[src/rtl/ucsie_ltsm.sv]
// Link training and status state machine: DETECT dwell, lane pattern resolution with width
// degrade, sideband config handshake, retry/fail accounting and retrain handling.
module ucsie_ltsm #(
    parameter int NUM_LANES  = 16,
    parameter int DETECT_CYC = 1000,
    parameter int TRAIN_CYC  = 5000,
    parameter int MAX_RETRY  = 3
) (
    input  logic                 clk,
    input  logic                 rst_n,
    input  logic                 start,
    input  logic [NUM_LANES-1:0] lane_ok,
    input  logic                 lane_ok_valid,
    output logic                 sb_req,
    input  logic                 sb_ack,
    input  logic                 link_err,
    input  logic                 retrain_req,
    output logic [3:0]           state,
    output logic                 link_up,
    output logic [NUM_LANES-1:0] active_lanes,
    output logic [1:0]           width_code,
    output logic [7:0]           retrain_cnt,
    output logic                 train_fail
);

    typedef enum logic [3:0] {
        ST_RESET   = 4'd0,
        ST_DETECT  = 4'd1,
        ST_PATTERN = 4'd2,
        ST_CONFIG  = 4'd3,
        ST_ACTIVE  = 4'd4,
        ST_RETRAIN = 4'd5,
        ST_FAIL    = 4'd6
    } state_t;

    localparam int TMR_MAX = (DETECT_CYC > TRAIN_CYC) ? DETECT_CYC : TRAIN_CYC;
    localparam int TMR_W   = $clog2(TMR_MAX + 1);
    localparam logic [TMR_W-1:0] DET_LAST = TMR_W'(DETECT_CYC - 1);
    localparam logic [TMR_W-1:0] TRN_LAST = TMR_W'(TRAIN_CYC - 1);
    localparam logic [TMR_W-1:0] TMR_ONE  = TMR_W'(1);

    localparam logic [NUM_LANES-1:0] MASK_ALL = {NUM_LANES{1'b1}};
    localparam logic [NUM_LANES-1:0] MASK_LO  = MASK_ALL >> (NUM_LANES / 2);
    localparam logic [NUM_LANES-1:0] MASK_HI  = MASK_ALL << (NUM_LANES / 2);
    localparam logic [NUM_LANES-1:0] MASK_QTR = MASK_ALL >> (NUM_LANES - NUM_LANES / 4);

    state_t                 state_r;
    state_t                 state_nxt_s;
    logic [TMR_W-1:0]       timer_r;
    logic [3:0]             attempt_r;
    logic [3:0]             attempt_inc_s;
    logic                   fail_s;
    logic                   resolve_s;
    logic                   match_s;
    logic [NUM_LANES-1:0]   mask_s;
    logic [1:0]             width_s;
    logic                   sb_req_r;
    logic                   link_up_r;
    logic [NUM_LANES-1:0]   active_lanes_r;
    logic [1:0]             width_code_r;
    logic [7:0]             retrain_cnt_r;
    logic                   train_fail_r;

    assign attempt_inc_s = attempt_r + 4'd1;

    // Lane resolution: widest contiguous passing group wins, in fixed priority order.
    always_comb begin
        match_s = 1'b0;
        mask_s  = '0;
        width_s = 2'd0;
        if ((lane_ok & MASK_ALL) == MASK_ALL) begin
            match_s = 1'b1;
            mask_s  = MASK_ALL;
            width_s = 2'd3;
        end else if ((lane_ok & MASK_LO) == MASK_LO) begin
            match_s = 1'b1;
            mask_s  = MASK_LO;
            width_s = 2'd2;
        end else if ((lane_ok & MASK_HI) == MASK_HI) begin
            match_s = 1'b1;
            mask_s  = MASK_HI;
            width_s = 2'd2;
        end else if ((lane_ok & MASK_QTR) == MASK_QTR) begin
            match_s = 1'b1;
            mask_s  = MASK_QTR;
            width_s = 2'd1;
        end else begin
            match_s = 1'b0;
        end
    end

    // Next-state logic; dropping start overrides everything, and event inputs beat timeouts.
    always_comb begin
        state_nxt_s = state_r;
        fail_s      = 1'b0;
        resolve_s   = 1'b0;
        if (!start) begin
            state_nxt_s = ST_RESET;
        end else begin
            case (state_r)
                ST_RESET:   state_nxt_s = ST_DETECT;
                ST_DETECT: begin
                    if (timer_r == DET_LAST) state_nxt_s = ST_PATTERN;
                    else                     state_nxt_s = ST_DETECT;
                end
                ST_PATTERN: begin
                    if (lane_ok_valid) begin
                        if (match_s) begin
                            resolve_s   = 1'b1;
                            state_nxt_s = ST_CONFIG;
                        end else begin
                            fail_s = 1'b1;
                        end
                    end else if (timer_r == TRN_LAST) begin
                        fail_s = 1'b1;
                    end else begin
                        state_nxt_s = ST_PATTERN;
                    end
                end
                ST_CONFIG: begin
                    if (sb_ack)                   state_nxt_s = ST_ACTIVE;
                    else if (timer_r == TRN_LAST) fail_s = 1'b1;
                    else                          state_nxt_s = ST_CONFIG;
                end
                ST_ACTIVE: begin
                    if (link_err || retrain_req) state_nxt_s = ST_RETRAIN;
                    else                         state_nxt_s = ST_ACTIVE;
                end
                ST_RETRAIN: state_nxt_s = ST_DETECT;
                ST_FAIL:    state_nxt_s = ST_FAIL;
                default:    state_nxt_s = ST_RESET;
            endcase
            if (fail_s) begin
                state_nxt_s = (attempt_inc_s >= 4'(MAX_RETRY)) ? ST_FAIL : ST_DETECT;
            end else begin
                state_nxt_s = state_nxt_s;
            end
        end
    end

    // State, timer, attempt counter and all registered outputs.
    always_ff @(posedge clk or negedge rst_n) begin
        if (!rst_n) begin
            state_r        <= ST_RESET;
            timer_r        <= '0;
            attempt_r      <= 4'd0;
            sb_req_r       <= 1'b0;
            link_up_r      <= 1'b0;
            active_lanes_r <= '0;
            width_code_r   <= 2'd0;
            retrain_cnt_r  <= 8'd0;
            train_fail_r   <= 1'b0;
        end else begin
            state_r <= state_nxt_s;

            if (state_nxt_s != state_r) begin
                timer_r <= '0;
            end else if (state_r == ST_DETECT || state_r == ST_PATTERN || state_r == ST_CONFIG) begin
                timer_r <= timer_r + TMR_ONE;
            end else begin
                timer_r <= '0;
            end

            if (state_r == ST_RESET || state_r == ST_RETRAIN) begin
                attempt_r <= 4'd0;
            end else if (fail_s) begin
                attempt_r <= attempt_inc_s;
            end else begin
                attempt_r <= attempt_r;
            end

            if (state_nxt_s == ST_RESET || fail_s) begin
                active_lanes_r <= '0;
                width_code_r   <= 2'd0;
            end else if (resolve_s) begin
                active_lanes_r <= mask_s;
                width_code_r   <= width_s;
            end else begin
                active_lanes_r <= active_lanes_r;
                width_code_r   <= width_code_r;
            end

            // Count on entry to RETRAIN so the new value is visible while the link is down.
            if (state_r == ST_ACTIVE && state_nxt_s == ST_RETRAIN && retrain_cnt_r != 8'hFF) begin
                retrain_cnt_r <= retrain_cnt_r + 8'd1;
            end else begin
                retrain_cnt_r <= retrain_cnt_r;
            end

            sb_req_r     <= (state_nxt_s == ST_CONFIG);
            link_up_r    <= (state_nxt_s == ST_ACTIVE);
            train_fail_r <= (state_nxt_s == ST_FAIL);
        end
    end

    assign state        = state_r;
    assign sb_req       = sb_req_r;
    assign link_up      = link_up_r;
    assign active_lanes = active_lanes_r;
    assign width_code   = width_code_r;
    assign retrain_cnt  = retrain_cnt_r;
    assign train_fail   = train_fail_r;

endmodule

[config.mk]
export PLATFORM = asap7
export DESIGN_NAME = ucsie_ltsm
export DESIGN_NICKNAME = d
export VERILOG_FILES = /design/src/rtl/ucsie_ltsm.sv
export SDC_FILE = /design/constraint.sdc
export NUM_CORES = 1
export LEC_CHECK = 0
export BUFFER_PORTS_ARGS = -buffer_cell BUFx2_ASAP7_75t_R
export CORE_ASPECT_RATIO = 2
export CORE_MARGIN = 1.5
export CORE_UTILIZATION = 50
export CORNER = TC
export DETAILED_ROUTE_END_ITERATION = 8
export GPL_TIMING_DRIVEN = 0
export PLACE_DENSITY_LB_ADDON = 0.2
export SLEW_MARGIN = 20
export SYNTH_ARGS = -nofsm -noshare
export SYNTH_HDL_FRONTEND = slang
export SYNTH_SLANG_ARGS = --single-unit
export TNS_END_PERCENT = 1
[constraint.sdc]
# times in ps, capacitances in fF
create_clock -name clk -period 340 [get_ports clk]
set_input_delay 51 -clock clk [delete_from_list [all_inputs] [get_ports clk]]
set_output_delay 51 -clock clk [all_outputs]
set_load 3 [all_outputs]
# Word-level counts from Yosys, hierarchy flattened
# Cells that the tools add are included.
totals:
  register_bits: 50
  latchBits: 0
  ramBits: 0
  romBits: 0
  output_inout_bits: 33
  word_cells: 85
  memories: 0
op_classes:
  addsub: 3
  n_mul: 0
  div: 0
  n_lt_le_gt_ge: 1
  n_eq_ne: 18
  shifts: 0
  n_mux: 42
  bitwise: 0
  n_reduce_logical: 12
ops:
  columns: ["cell", "count"]
  rows:
  - ["$mux W16", 5]
  - ["$mux W4", 10]
  - ["$mux W13", 2]
  - ["$eq A4 B3 Y1 const B", 6]
  - ["$pmux W4 S6", 1]
  - ["$eq A16 B16 Y1 const B", 1]
  - ["$eq A8 B8 Y1 const B", 2]
  - ["$mux W1", 16]
  - ["$add A13 B1 Y13 const B", 1]
  - ["$eq A13 B10 Y1 const B", 1]
  - ["$eq A13 B13 Y1 const B", 1]
  - ["$eq A4 B2 Y1 const B", 3]
  - ["$mux W2", 6]
  - ["$add A8 B1 Y8 const B", 1]
  - ["$logic_not A4 Y1", 2]
  - ["$ne A8 B8 Y1 const B", 1]
  - ["$logic_or A1 B1 Y1", 5]
  - ["$add A4 B1 Y4 const B", 1]
  - ["$eq A4 B1 Y1 const B", 1]
  - ["$eq A4 B4 Y1 const B", 1]
  - ["$ge A4 B2 Y1 const B", 1]
  - ["$ne A4 B4 Y1", 1]
  - ["$reduce_bool A2 Y1", 2]
  - ["$mux W3", 1]
  - ["3 further kinds", 4]

# Logic depth before layout (Yosys ltp)
# Gate-level depths: netlist (run 1).
depth:
  word_depth: 14
  depth_mapped: 10

# Worst setup path before layout (run 1)
# OpenSTA, ideal clock, no wires.
synth_path:
  path_kind: "reg2reg"
  startpoint: "register timer_r[7]"
  endpoint: "register timer_r[11]"
  setup_ps: 19.6
  arrival_ps: 341.3
  required_ps: 320.4
  setup_slack_ps: -20.9
  stages_incl_launch_ff: 9
  path_buffers: 1
  synth_period_minus_slack_ps: 360.9
  cell_sequence: "DFFASRHQNx1 -> OR2x2 -> OR5x1 -> AOI211x1 -> OR4x1 -> AND4x2 -> AND3x1 -> BUFx3 -> OA211x2"
synth_between:
  elab_chain_len: 9
  elab_cells_between_ends: 19
  cone_classes: "add/sub (1); eq/ne (3); mux (15)"
synth_lines:
  columns: ["element", "line", "rtl"]
  rows:
  - ["start: declaration", "49", "logic [TMR_W-1:0] timer_r;"]
  - ["start signal: assignment", "159", "timer_r <= timer_r + TMR_ONE;"]
  - ["$eq A13 B13 Y1", "114, 122", null]
  - ["$mux W1", "114, 122", null]
  - ["$mux W1, on equally long branches", "121, 107", null]
  - ["$pmux W1 S2", "100", "case (state_r)"]
  - ["$mux W1", "97", "if (!start) begin"]
  - ["$mux W4", "133", "if (fail_s) begin"]
  - ["$mux W4", "97", null]
  - ["$ne A4 B4 Y1", "156", "if (state_nxt_s != state_r) begin"]
  - ["$mux W13 (*)", "156", null]
# Mark *: on every way between the ends. The rest lies on a longest branch, timed or not. The select of a mux whose other input is x is not followed.
# A chain may end at the register's enable or synchronous reset.

# Worst setup path in the final report (run 1)
layout_path:
  startpoint: "register state_r[0], in the netlist state[0]"
  endpoint: "register timer_r[4]"
layout_between:
  elab_chain_len: 7
  elab_cells_between_ends: 23
  cone_classes: "eq/ne (7); mux (12); reduce/logical (4)"
layout_lines:
  columns: ["element", "line", "rtl"]
  rows:
  - ["start: declaration", "47", "state_t state_r;"]
  - ["start signal: assignment", "154", "state_r <= state_nxt_s;"]
  - ["$eq A4 B3 Y1, or another cell as far along", "100", null]
  - ["$reduce_or A2 Y1 (no line) / $pmux W1 S2 (equally long branches)", null, null]
  - ["$pmux W4 S6 / $mux W1 (equally long branches)", "100, 97", null]
  - ["$mux W4 (*)", "133", null]
  - ["$mux W4 (*)", "97", null]
  - ["net state_nxt_s[1]", "48", "state_t state_nxt_s;"]
  - ["$ne A4 B4 Y1 (*)", "156", null]
  - ["$mux W13 (*)", "156", null]
# Mark *: on every way through the listed nets, which the timed path passes. The rest lies on a longest branch. The select of a mux whose other input is x is not followed.

==> results of run 1 <==
==> critical path: stages (launching register included) <==
cell and delay (ps):
DFFASRHQNx1 75, BUFx6f 28, OR4x1 45, AO211x2 34, AND3x4 30, OAI21x1 23, INVx3 10, OA211x2 44
BUFx6f 24, OA211x2 31
==> report_power, final <==
group | internal [mW] | switching [mW] | total (mW)
registers | 0.0813 | 0.00373 | 0.0851
logic | 0.0201 | 0.0224 | 0.0425
clock network | 0.0414 | 0.0440 | 0.0855
==> worst paths after layout <==
check                                            from                    endpoint  slack, ps  cells past startpoint
hold reg to reg            retrain_cnt[7]$_DFFE_PN0P_  retrain_cnt[7]$_DFFE_PN0P_         73                      2
hold / removal                                  rst_n    attempt_r[0]$_DFFE_PN0P_         20                      1
max in group asynchronous                       rst_n  retrain_cnt[7]$_DFFE_PN0P_        286                      1
setup / recovery                   state[0]$_DFF_PN0_        timer_r[4]$_DFF_PN0_        -14                      9
setup reg to reg                   state[0]$_DFF_PN0_        timer_r[4]$_DFF_PN0_        -14                      9
min in group clk                                start          state[0]$_DFF_PN0_         32                      3
==> routing by layer <==
layer,vias to the layer above,global-route usage [%],share of wire (%)
M5,0,3.48,5.6
M1,1012,-,-
M3,145,15.4,58
M2,1393,11.5,31
M6,0,0,0
M4,36,1.58,5.3
M7,-,0,0
==> registers in the layout, summed over array words and instances (netlist names) <==
| signal | flops |
|---|---|
| active_lanes | 3 |
| attempt_r | 4 |
| link_up | 1 |
| retrain_cnt | 8 |
| sb_req | 1 |
| state | 3 |
| timer_r | 13 |
| train_fail | 1 |
| width_code | 2 |
==> cell families after synthesis <==
| kind of cell | after synthesis |
|---|---|
| and+or+nand+nor | 80 |
| buffers and inverters | 53 |
| other | 2 |
| AOI/OAI and AO/OA | 48 |
| DFF | 36 |
| xor gates and xnor gates | 16 |
==> cell type report <==
type / count / area (um^2) / area share, %
plain buffers: 23 / 1.98 / 4.45
clock buffers: 6 / 0.714 / 1.60
clock inverters: 2 / 0.160 / 0.360
inverters: 30 / 1.40 / 3.14
multi-input cells: 144 / 15.7 / 35.3
flip-flops and latches: 36 / 13.6 / 30.6
well taps: 82 / 2.39 / 5.36
tie cells: 37 / 1.62 / 3.63
repair buffers: 85 / 6.95 / 15.6
==> cell usage after synthesis, types with 2 or more instances <==
master and number:
AND4x1 7, INVx2 3, AO21x1 8, NOR2x1 8, OR2x2 2, DFFASRHQNx1 36
OA211x2 16, OR5x1 2, AND3x1 22, AND5x1 2, BUFx2 18, BUFx6f 3
BUFx3 2, OR3x1 10, XNOR2x2 11, OR4x1 6, AND2x2 7, OA21x2 10
OAI21x1 6, AOI21x1 4, XOR2x2 5, NAND2x1 9, INVx1 26
==> what timing repair did <==
item                       4_1_cts  5_1_grt
gates cloned                     1        1
resized for setup                3        4
setup buffers                   14       16
setup endpoints to repair       21       20
pin swaps                       16       21
==> through the flow <==
stage,setup TNS (ps),hold slack [ps],std cells
floorplan,-13.3,29.8,270
global placement,-255,72.7,405
detailed placement,-269,73.4,405
CTS,-159,21.2,428
global route,-254,23.6,445
finish,-167,19.8,445
==> flow_summary_export.csv, run 1 <==
group,metric,value,unit
sta,relSlewSlack,49.8,%
placed_design,gp_congestion,0.520,
floorplanning,die_area,125,um^2
finish,mostFrequentLayoutCell,"BUFx2",
drt,drc,0,
pwr,leakagePower,41.2,nW
clock_tree,cts_max_path_buffers,2,
drt,wl_m3,410,um
drt,post_drt_wl_per_cell,1.60,um
drt,wl_m4,38,um
clock_tree,clk_pin_slew_worst_paths,23,ps
finish,layout.cells.most_common_list,"71 x BUFx2, 36 x DFFASRHQNx1, 36 x TIEHIx1, 28 x BUFx3, 26 x INVx1",
floorplanning,fp.coreArea,62.8,um^2
global_route,grt_max_degree,37,
run,maxCapViolations,0,
placed_design,post_dp_cell_area,40.5,um^2
logic_synthesis,synth_area,32.5,um^2
clock_tree,cts-buffers-inserted,5,
logic_synthesis,synth_compound_area_share,16.6,%
floorplanning,die_w,8.70,um
min_path,hp-class,"in2async",
worst_setup_path,worst_setup_path_start_kind,"flip-flop",
drt,drt-initial-drc-count,66,
finish,finalInstanceArea,44.6,um^2
run_status,outcome,"finished with violations",
pwr,total_power,0.213,mW
logic_synthesis,yosysSeqAreaShare,41.9,%
drt,vias,2586,
worst_setup_path,crit_required,390,ps
floorplanning,start_util,51.8,%
sta,skew,3.37,ps
sta,drv_slew,0,
pwr,ir_worst_vdd,4320,uV
worst_setup_path,crit_path_end_kind,"flip-flop",
drt,antenna_left,0,
sta,rsz0062_at_grt,"yes",
logic_synthesis,synth_warnings,1,
finish,antenna_cells,0,
finish,fillers,363,
worst_setup_path,critical_path_arrival,404,ps
worst_setup_path,critPathMaxFanout,5,
logic_synthesis,ys_ff_latch,36,
global_route,grt-ovfl-total,0,
finish,drive_above_1_share,48.8,%
logic_synthesis,synth.top_cell.area_share,41.9,%
placed_design,io_buffers,53,
clock_tree,htree_levels,2,
sta,fin_crit,354,ps
clock_tree,holdBufCountCts,0,
clock_tree,cts_root_buf,"BUFx4",
logic_synthesis,synthAdderAreaFrac,0,%
logic_synthesis,synth_cell_types,35,
sta,tightest_slew,161,ps
logic_synthesis,syn_inst,235,
run_status,violations,"negative setup slack",
sta,finalCritPeriodShare,104,%
logic_synthesis,synth_comb_area_leader,"simple AND/OR/NAND/NOR gates",
logic_synthesis,avgSynthCellArea,0.138,um^2
sta,timing.final.ws_setup,-14.0,ps
logic_synthesis,synth-main-ff-cell,"DFFASRHQNx1",
sta,max_freq,2.82,GHz
clock_tree,cts_tree,"built",
sta,setup_violations,16,
logic_synthesis,ys_top_cells_by_area,"DFFASRHQNx1 42%, AND3x1 5.9%, OA211x2 5.7%",
global_route,grt_use_total,6.64,%
worst_setup_path,critPathKind,"reg2reg",
floorplanning,ios,56,
logic_synthesis,yosysTopAreaCell,"DFFASRHQNx1",
clock_tree,cts.sinks,36,
drt,wl_m2,221,um
finish,fin_util,71.1,%
clock_tree,clk_latency,56,ps
finish,final_nets,385,
floorplanning,die_y,14.4,um
placed_design,dp_worst_setup_slack,-21.6,ps
finish,syn_to_final_growth,37.1,%
drt,drt_wl_total,711,um
global_route,grt_pass1_wl,1.10,mm
logic_synthesis,synth-async-reset-ratio,100,%
logic_synthesis,synthXorXnorAreaFrac,7.89,%
global_route,grt_pass1_vias,2488,
placed_design,hpwlAfterDp,520,um
logic_synthesis,synth-simple-area-share,23.1,%
drt,via_per_inst,5.81,
floorplanning,row_count,41,
sta,hold_violations,0,
drt,firstDrtPassIters,4,
pwr,p_per_area,4780,nW/um^2
(Power assumes the default switching activity.)
==> inputs of run 2 (changes only) <==
- clock period: 340 -> 320 ps (I/O delays scaled with it)
==> flow_summary_export.csv, run 2 (synthesis gave the netlist of run 1 again) <==
group,metric,value,unit
worst_setup_path,rrSetupSlack,-35,ps
run,maxCapViolations,0,
global_route,grt_pass1_wl,1.10,mm
drt,antenna_left,0,
worst_setup_path,worstReg2RegStart,"state[0]$_DFF_PN0_",
worst_setup_path,max_stage_delay,75,ps
floorplanning,fp.coreArea,62.8,um^2
finish,largest_register_ff_count,13,
clock_tree,cts.sinks,36,
min_path,hp-class,"in2async",
sta,fin_setup_tns,-564,ps
sta,relSlewSlack,49.9,%
drt,post_drt_wl_per_cell,1.60,um
placed_design,placed_cells,405,
sta,finalCritPeriodShare,111,%
placed_design,io_buffers,53,
worst_setup_path,crit_path_end_kind,"flip-flop",
finish,antenna_cells,0,
drt,via_per_inst,5.79,
pwr,ir_worst_vdd,4610,uV
floorplanning,ios,56,
finish,largest_register,"timer_r",
sta,tightest_slew,160,ps
floorplanning,row_count,41,
drt,drt-initial-drc-count,49,
run_status,violations,"negative setup slack",
drt,vias,2572,
clock_tree,cts-buffers-inserted,5,
pwr,p_per_area,5100,nW/um^2
placed_design,hpwlAfterDp,520,um
finish,multi_input_area,15.7,um^2
global_route,grt_pass1_vias,2486,
worst_setup_path,crit_start,"state[0]$_DFF_PN0_",
worst_setup_path,rr_endpoint,"timer_r[4]$_DFF_PN0_",
finish,drive_above_1_share,48.6,%
sta,timing.final.ws_setup,-34.7,ps
floorplanning,die_area,125,um^2
sta,drv_slew,0,
clock_tree,htree_levels,2,
worst_setup_path,critical_path_arrival,405,ps
finish,mostFrequentLayoutCell,"BUFx2",
run_status,outcome,"finished with violations",
clock_tree,clk_pin_slew_worst_paths,23,ps
finish,syn_to_final_growth,36.8,%
floorplanning,die_w,8.70,um
worst_setup_path,critPathMaxFanout,5,
worst_setup_path,crit_required,370,ps
global_route,grt_use_total,6.64,%
clock_tree,cts_max_path_buffers,2,
global_route,grt_max_degree,37,
floorplanning,start_util,51.8,%
sta,hold_violations,0,
clock_tree,clk_latency,56,ps
pwr,leakagePower,41.0,nW
sta,hold_ws,16.7,ps
finish,fin_util,70.9,%
finish,final_nets,384,
placed_design,gp_congestion,0.520,
sta,max_freq,2.82,GHz
clock_tree,holdBufCountCts,0,
floorplanning,die_y,14.4,um
clock_tree,cts_tree,"built",
finish,regArea,13.6,um^2
finish,layout.cells.most_common_list,"71 x BUFx2, 36 x DFFASRHQNx1, 36 x TIEHIx1, 27 x BUFx3, 25 x INVx1",
worst_setup_path,r2r_cells,9,
drt,firstDrtPassIters,4,
sta,rsz0062_at_grt,"yes",
sta,skew,3.46,ps
drt,drt_wl_total,710,um
sta,setup_violations,25,
worst_setup_path,cpMaxStageDelayCell,"DFFASRHQNx1",
worst_setup_path,crit_chain,"BUFx6f -> OR4x1 -> AO211x2 -> AND3x4 -> OAI21x1 -> INVx3 -> OA211x2 -> BUFx6f -> OA211x2",
worst_setup_path,critPathKind,"reg2reg",
global_route,grt-ovfl-total,0,
sta,fin_crit,355,ps
worst_setup_path,worst_setup_path_start_kind,"flip-flop",
finish,fillers,364,
finish,final_cells,444,
drt,drc,0,
clock_tree,cts_root_buf,"BUFx4",
worst_setup_path,crit_path_end,"timer_r[4]$_DFF_PN0_",
-- run 2: cell types whose count changed in the layout (fill, tap and decap cells not counted), sizes merged --
cell  before  now
BUF      114  113
-- run 2: worst min path at each step --
stage	to	slack (ps)
finish	attempt_r[0]$_DFFE_PN0P_	17
global route	active_lanes[3]$_DFFE_PN0P_	21
CTS	active_lanes[3]$_DFFE_PN0P_	18
detailed placement	retrain_cnt[7]$_DFFE_PN0P_	73
global placement	retrain_cnt[7]$_DFFE_PN0P_	73
floorplan	active_lanes[14]$_DFFE_PN0P_	27
-- run 2: critical path: cells and delay by family, from the launching register on --
| kind | cells | cell delay [ps] |
|---|---|---|
| AOI/OAI and AO/OA | 4 | 133 |
| buffers and inverters | 3 | 63 |
| DFF | 1 | 75 |
| and+or+nand+nor | 2 | 75 |
-- run 2: layout make-up --
| cell class | instances | share of cell area (%) |
|---|---|---|
| inverters | 30 | 3.18 |
| repair buffers | 84 | 15.4 |
| plain buffers | 23 | 4.45 |
| clock buffers | 6 | 1.60 |
| flip-flops and latches | 36 | 30.7 |
| multi-input cells | 144 | 35.3 |
| tie cells | 37 | 3.64 |
| well taps | 82 | 5.37 |
| clock inverters | 2 | 0.360 |
-- run 2: report_power, final --
| part | internal, mW | switching [mW] | total (mW) | leakage, nW |
|---|---|---|---|---|
| logic | 0.0214 | 0.0238 | 0.0452 | 34.4 |
| registers | 0.0864 | 0.00397 | 0.0904 | 5.53 |
| clock network | 0.0440 | 0.0472 | 0.0912 | 1.08 |
-- run 2: routing by layer --
metal  vias up  GRT usage [%]  wire length [um]
M1        1010              -                 -
M3         137           15.4               409
M5           0           3.48                40
M4          36           1.58                37
M6           0              0                 0
M7           -              0                 0
M2        1389           11.5               222
-- run 2: per-stage QoR --
stage          area (um^2)  setup slack, ps  power, mW
2_1_floorplan         34.3            -22.3      0.120
3_3_place_gp          40.5            -40.0      0.133
3_5_place_dp          40.5            -41.6      0.133
4_1_cts               43.0            -35.4      0.224
5_1_grt               44.5            -39.5      0.234
6_report              44.5            -34.7      0.227
-- run 2: what timing repair did --
action | CTS | global route
setup buffers | 14 | 15
endpoints found under the setup margin | 29 | 29
pin swaps | 19 | 21
gates cloned | 1 | 1
resized for setup | 3 | 4
==> inputs of run 3 (changes only) <==
- SETUP_SLACK_MARGIN: unset -> 15.0
==> flow_summary_export.csv, run 3 (synthesis gave the netlist of run 1 again) <==
group,metric,value,unit
worst_setup_path,r2r_cells,9,
worst_setup_path,rrSetupSlack,-34,ps
drt,antenna_left,0,
drt,drt_wl_total,707,um
finish,layout.cells.most_common_list,"70 x BUFx2, 36 x DFFASRHQNx1, 36 x TIEHIx1, 27 x BUFx3, 25 x INVx1",
pwr,switchingPower,0.0747,mW
floorplanning,start_util,51.8,%
pwr,p_per_area,5070,nW/um^2
finish,largest_register,"timer_r",
finish,antenna_cells,0,
placed_design,gp_congestion,0.520,
drt,via_per_inst,5.81,
floorplanning,die_w,8.70,um
pwr,leakagePower,41.4,nW
floorplanning,die_y,14.4,um
drt,drc,0,
clock_tree,cts_max_path_buffers,2,
floorplanning,ios,56,
worst_setup_path,crit_chain,"BUFx6f -> OR4x1 -> AO211x2 -> AND3x4 -> OAI21x1 -> INVx3 -> OA211x2 -> BUFx6f -> OA211x2",
clock_tree,holdBufCountCts,0,
global_route,grt-ovfl-total,0,
worst_setup_path,worst_setup_path_start_kind,"flip-flop",
placed_design,io_buffers,53,
finish,drive_above_1_share,48.9,%
clock_tree,cts_tree,"built",
worst_setup_path,critPathMaxFanout,5,
floorplanning,row_count,41,
pwr,ir_worst_vdd,4600,uV
worst_setup_path,worstReg2RegStart,"state[0]$_DFF_PN0_",
global_route,grt_pass1_vias,2486,
clock_tree,cts.sinks,36,
sta,setup_violations,23,
clock_tree,cts_root_buf,"BUFx4",
pwr,pwr-share-comb,20.0,%
finish,mostFrequentLayoutCell,"BUFx2",
sta,finalCritPeriodShare,111,%
worst_setup_path,crit_required,370,ps
finish,final_nets,384,
sta,relSlewSlack,49.5,%
clock_tree,htree_levels,2,
finish,syn_to_final_growth,37.2,%
sta,timing.final.ws_setup,-33.8,ps
sta,hold_ws,17.2,ps
floorplanning,die_area,125,um^2
pwr,seqPwrFrac,39.9,%
worst_setup_path,crit_path_end,"timer_r[4]$_DFF_PN0_",
finish,largest_register_ff_count,13,
clock_tree,clk_latency,56,ps
run_status,violations,"negative setup slack",
placed_design,placed_cells,405,
floorplanning,fp.coreArea,62.8,um^2
finish,final_cells,444,
run_status,outcome,"finished with violations",
global_route,grt_max_degree,37,
clock_tree,cts-buffers-inserted,5,
clock_tree,clk_pin_slew_worst_paths,23,ps
sta,fin_crit,354,ps
drt,vias,2580,
finish,fillers,360,
worst_setup_path,critical_path_arrival,404,ps
sta,hold_violations,0,
sta,fin_setup_tns,-527,ps
placed_design,post_dp_cell_area,40.5,um^2
sta,rsz0062_at_grt,"yes",
sta,drv_slew,0,
finish,finalInstanceArea,44.6,um^2
worst_setup_path,cpMaxStageDelayCell,"DFFASRHQNx1",
sta,skew,3.38,ps
worst_setup_path,crit_start,"state[0]$_DFF_PN0_",
worst_setup_path,rr_endpoint,"timer_r[4]$_DFF_PN0_",
global_route,grt_use_total,6.65,%
pwr,intPower,0.152,mW
drt,drt-initial-drc-count,52,
worst_setup_path,crit_path_end_kind,"flip-flop",
pwr,p_sw_share,33.0,%
pwr,clockPowerShare,40.1,%
worst_setup_path,max_stage_delay,74,ps
drt,post_drt_wl_per_cell,1.59,um
run,maxCapViolations,0,
sta,max_freq,2.83,GHz
worst_setup_path,critPathKind,"reg2reg",
global_route,grt_pass1_wl,1.10,mm
min_path,hp-class,"in2async",
sta,tightest_slew,162,ps
placed_design,hpwlAfterDp,520,um
drt,firstDrtPassIters,4,
## run 3: power groups by stage
stage / Combinational [mW] / Clock, mW / Sequential (mW)
global route: 0.0474 / 0.0962 / 0.0906
finish: 0.0452 / 0.0909 / 0.0904
global placement: 0.0394 / 0 / 0.0935
floorplan: 0.0272 / 0 / 0.0928
detailed placement: 0.0397 / 0 / 0.0935
CTS: 0.0416 / 0.0924 / 0.0904
## run 3: cell type report
| type | instances | area (um^2) | area share, % |
|---|---|---|---|
| multi-input cells | 144 | 15.8 | 35.3 |
| tie cells | 37 | 1.62 | 3.63 |
| plain buffers | 23 | 2.06 | 4.60 |
| flip-flops and latches | 36 | 13.6 | 30.6 |
| clock inverters | 2 | 0.160 | 0.359 |
| well taps | 82 | 2.39 | 5.36 |
| clock buffers | 6 | 0.714 | 1.60 |
| repair buffers | 84 | 6.87 | 15.4 |
| inverters | 30 | 1.41 | 3.17 |
## run 3: metal layers
metal  part of all wire (%)  up-vias  track usage (%)  wire length [um]
M7                        0        -                0                 0
M6                        0        0                0                 0
M5                      5.7        0             3.48                40
M4                      5.1       36             1.58                36
M3                       58      138             15.4               409
M2                       31     1396             11.5               221
M1                        -     1010                -                 -
## run 3: what timing repair did
action,CTS,global route
gates resized for setup,5,5
pin swaps,19,24
cloned,1,1
setup buffers,14,15
endpoints found under the hold margin,0,0
endpoints found under the setup margin,32,30
## run 3: critical path, delay by kind of cell (launching register included)
family                 cells  cell delay (ps)
and+or+nand+nor            2               75
AOI/OAI and AO/OA          4              133
DFF                        1               74
buffers and inverters      3               63
## run 3: worst min-delay path by stage
stage	to	slack, ps	depth (start not counted)
finish	attempt_r[0]$_DFFE_PN0P_	17	1
global route	active_lanes[3]$_DFFE_PN0P_	21	1
CTS	active_lanes[3]$_DFFE_PN0P_	18	1
detailed placement	retrain_cnt[7]$_DFFE_PN0P_	73	2
global placement	retrain_cnt[7]$_DFFE_PN0P_	73	2
floorplan	active_lanes[14]$_DFFE_PN0P_	27	0
## run 3: stage by stage
step	total power, mW	setup WS, ps	utilization [%]
floorplan	0.120	-22.3	-
global placement	0.133	-40.0	64.6
detailed placement	0.133	-41.6	64.6
CTS	0.224	-35.4	68.6
global route	0.234	-39.3	71.1
finish	0.226	-33.8	71.1
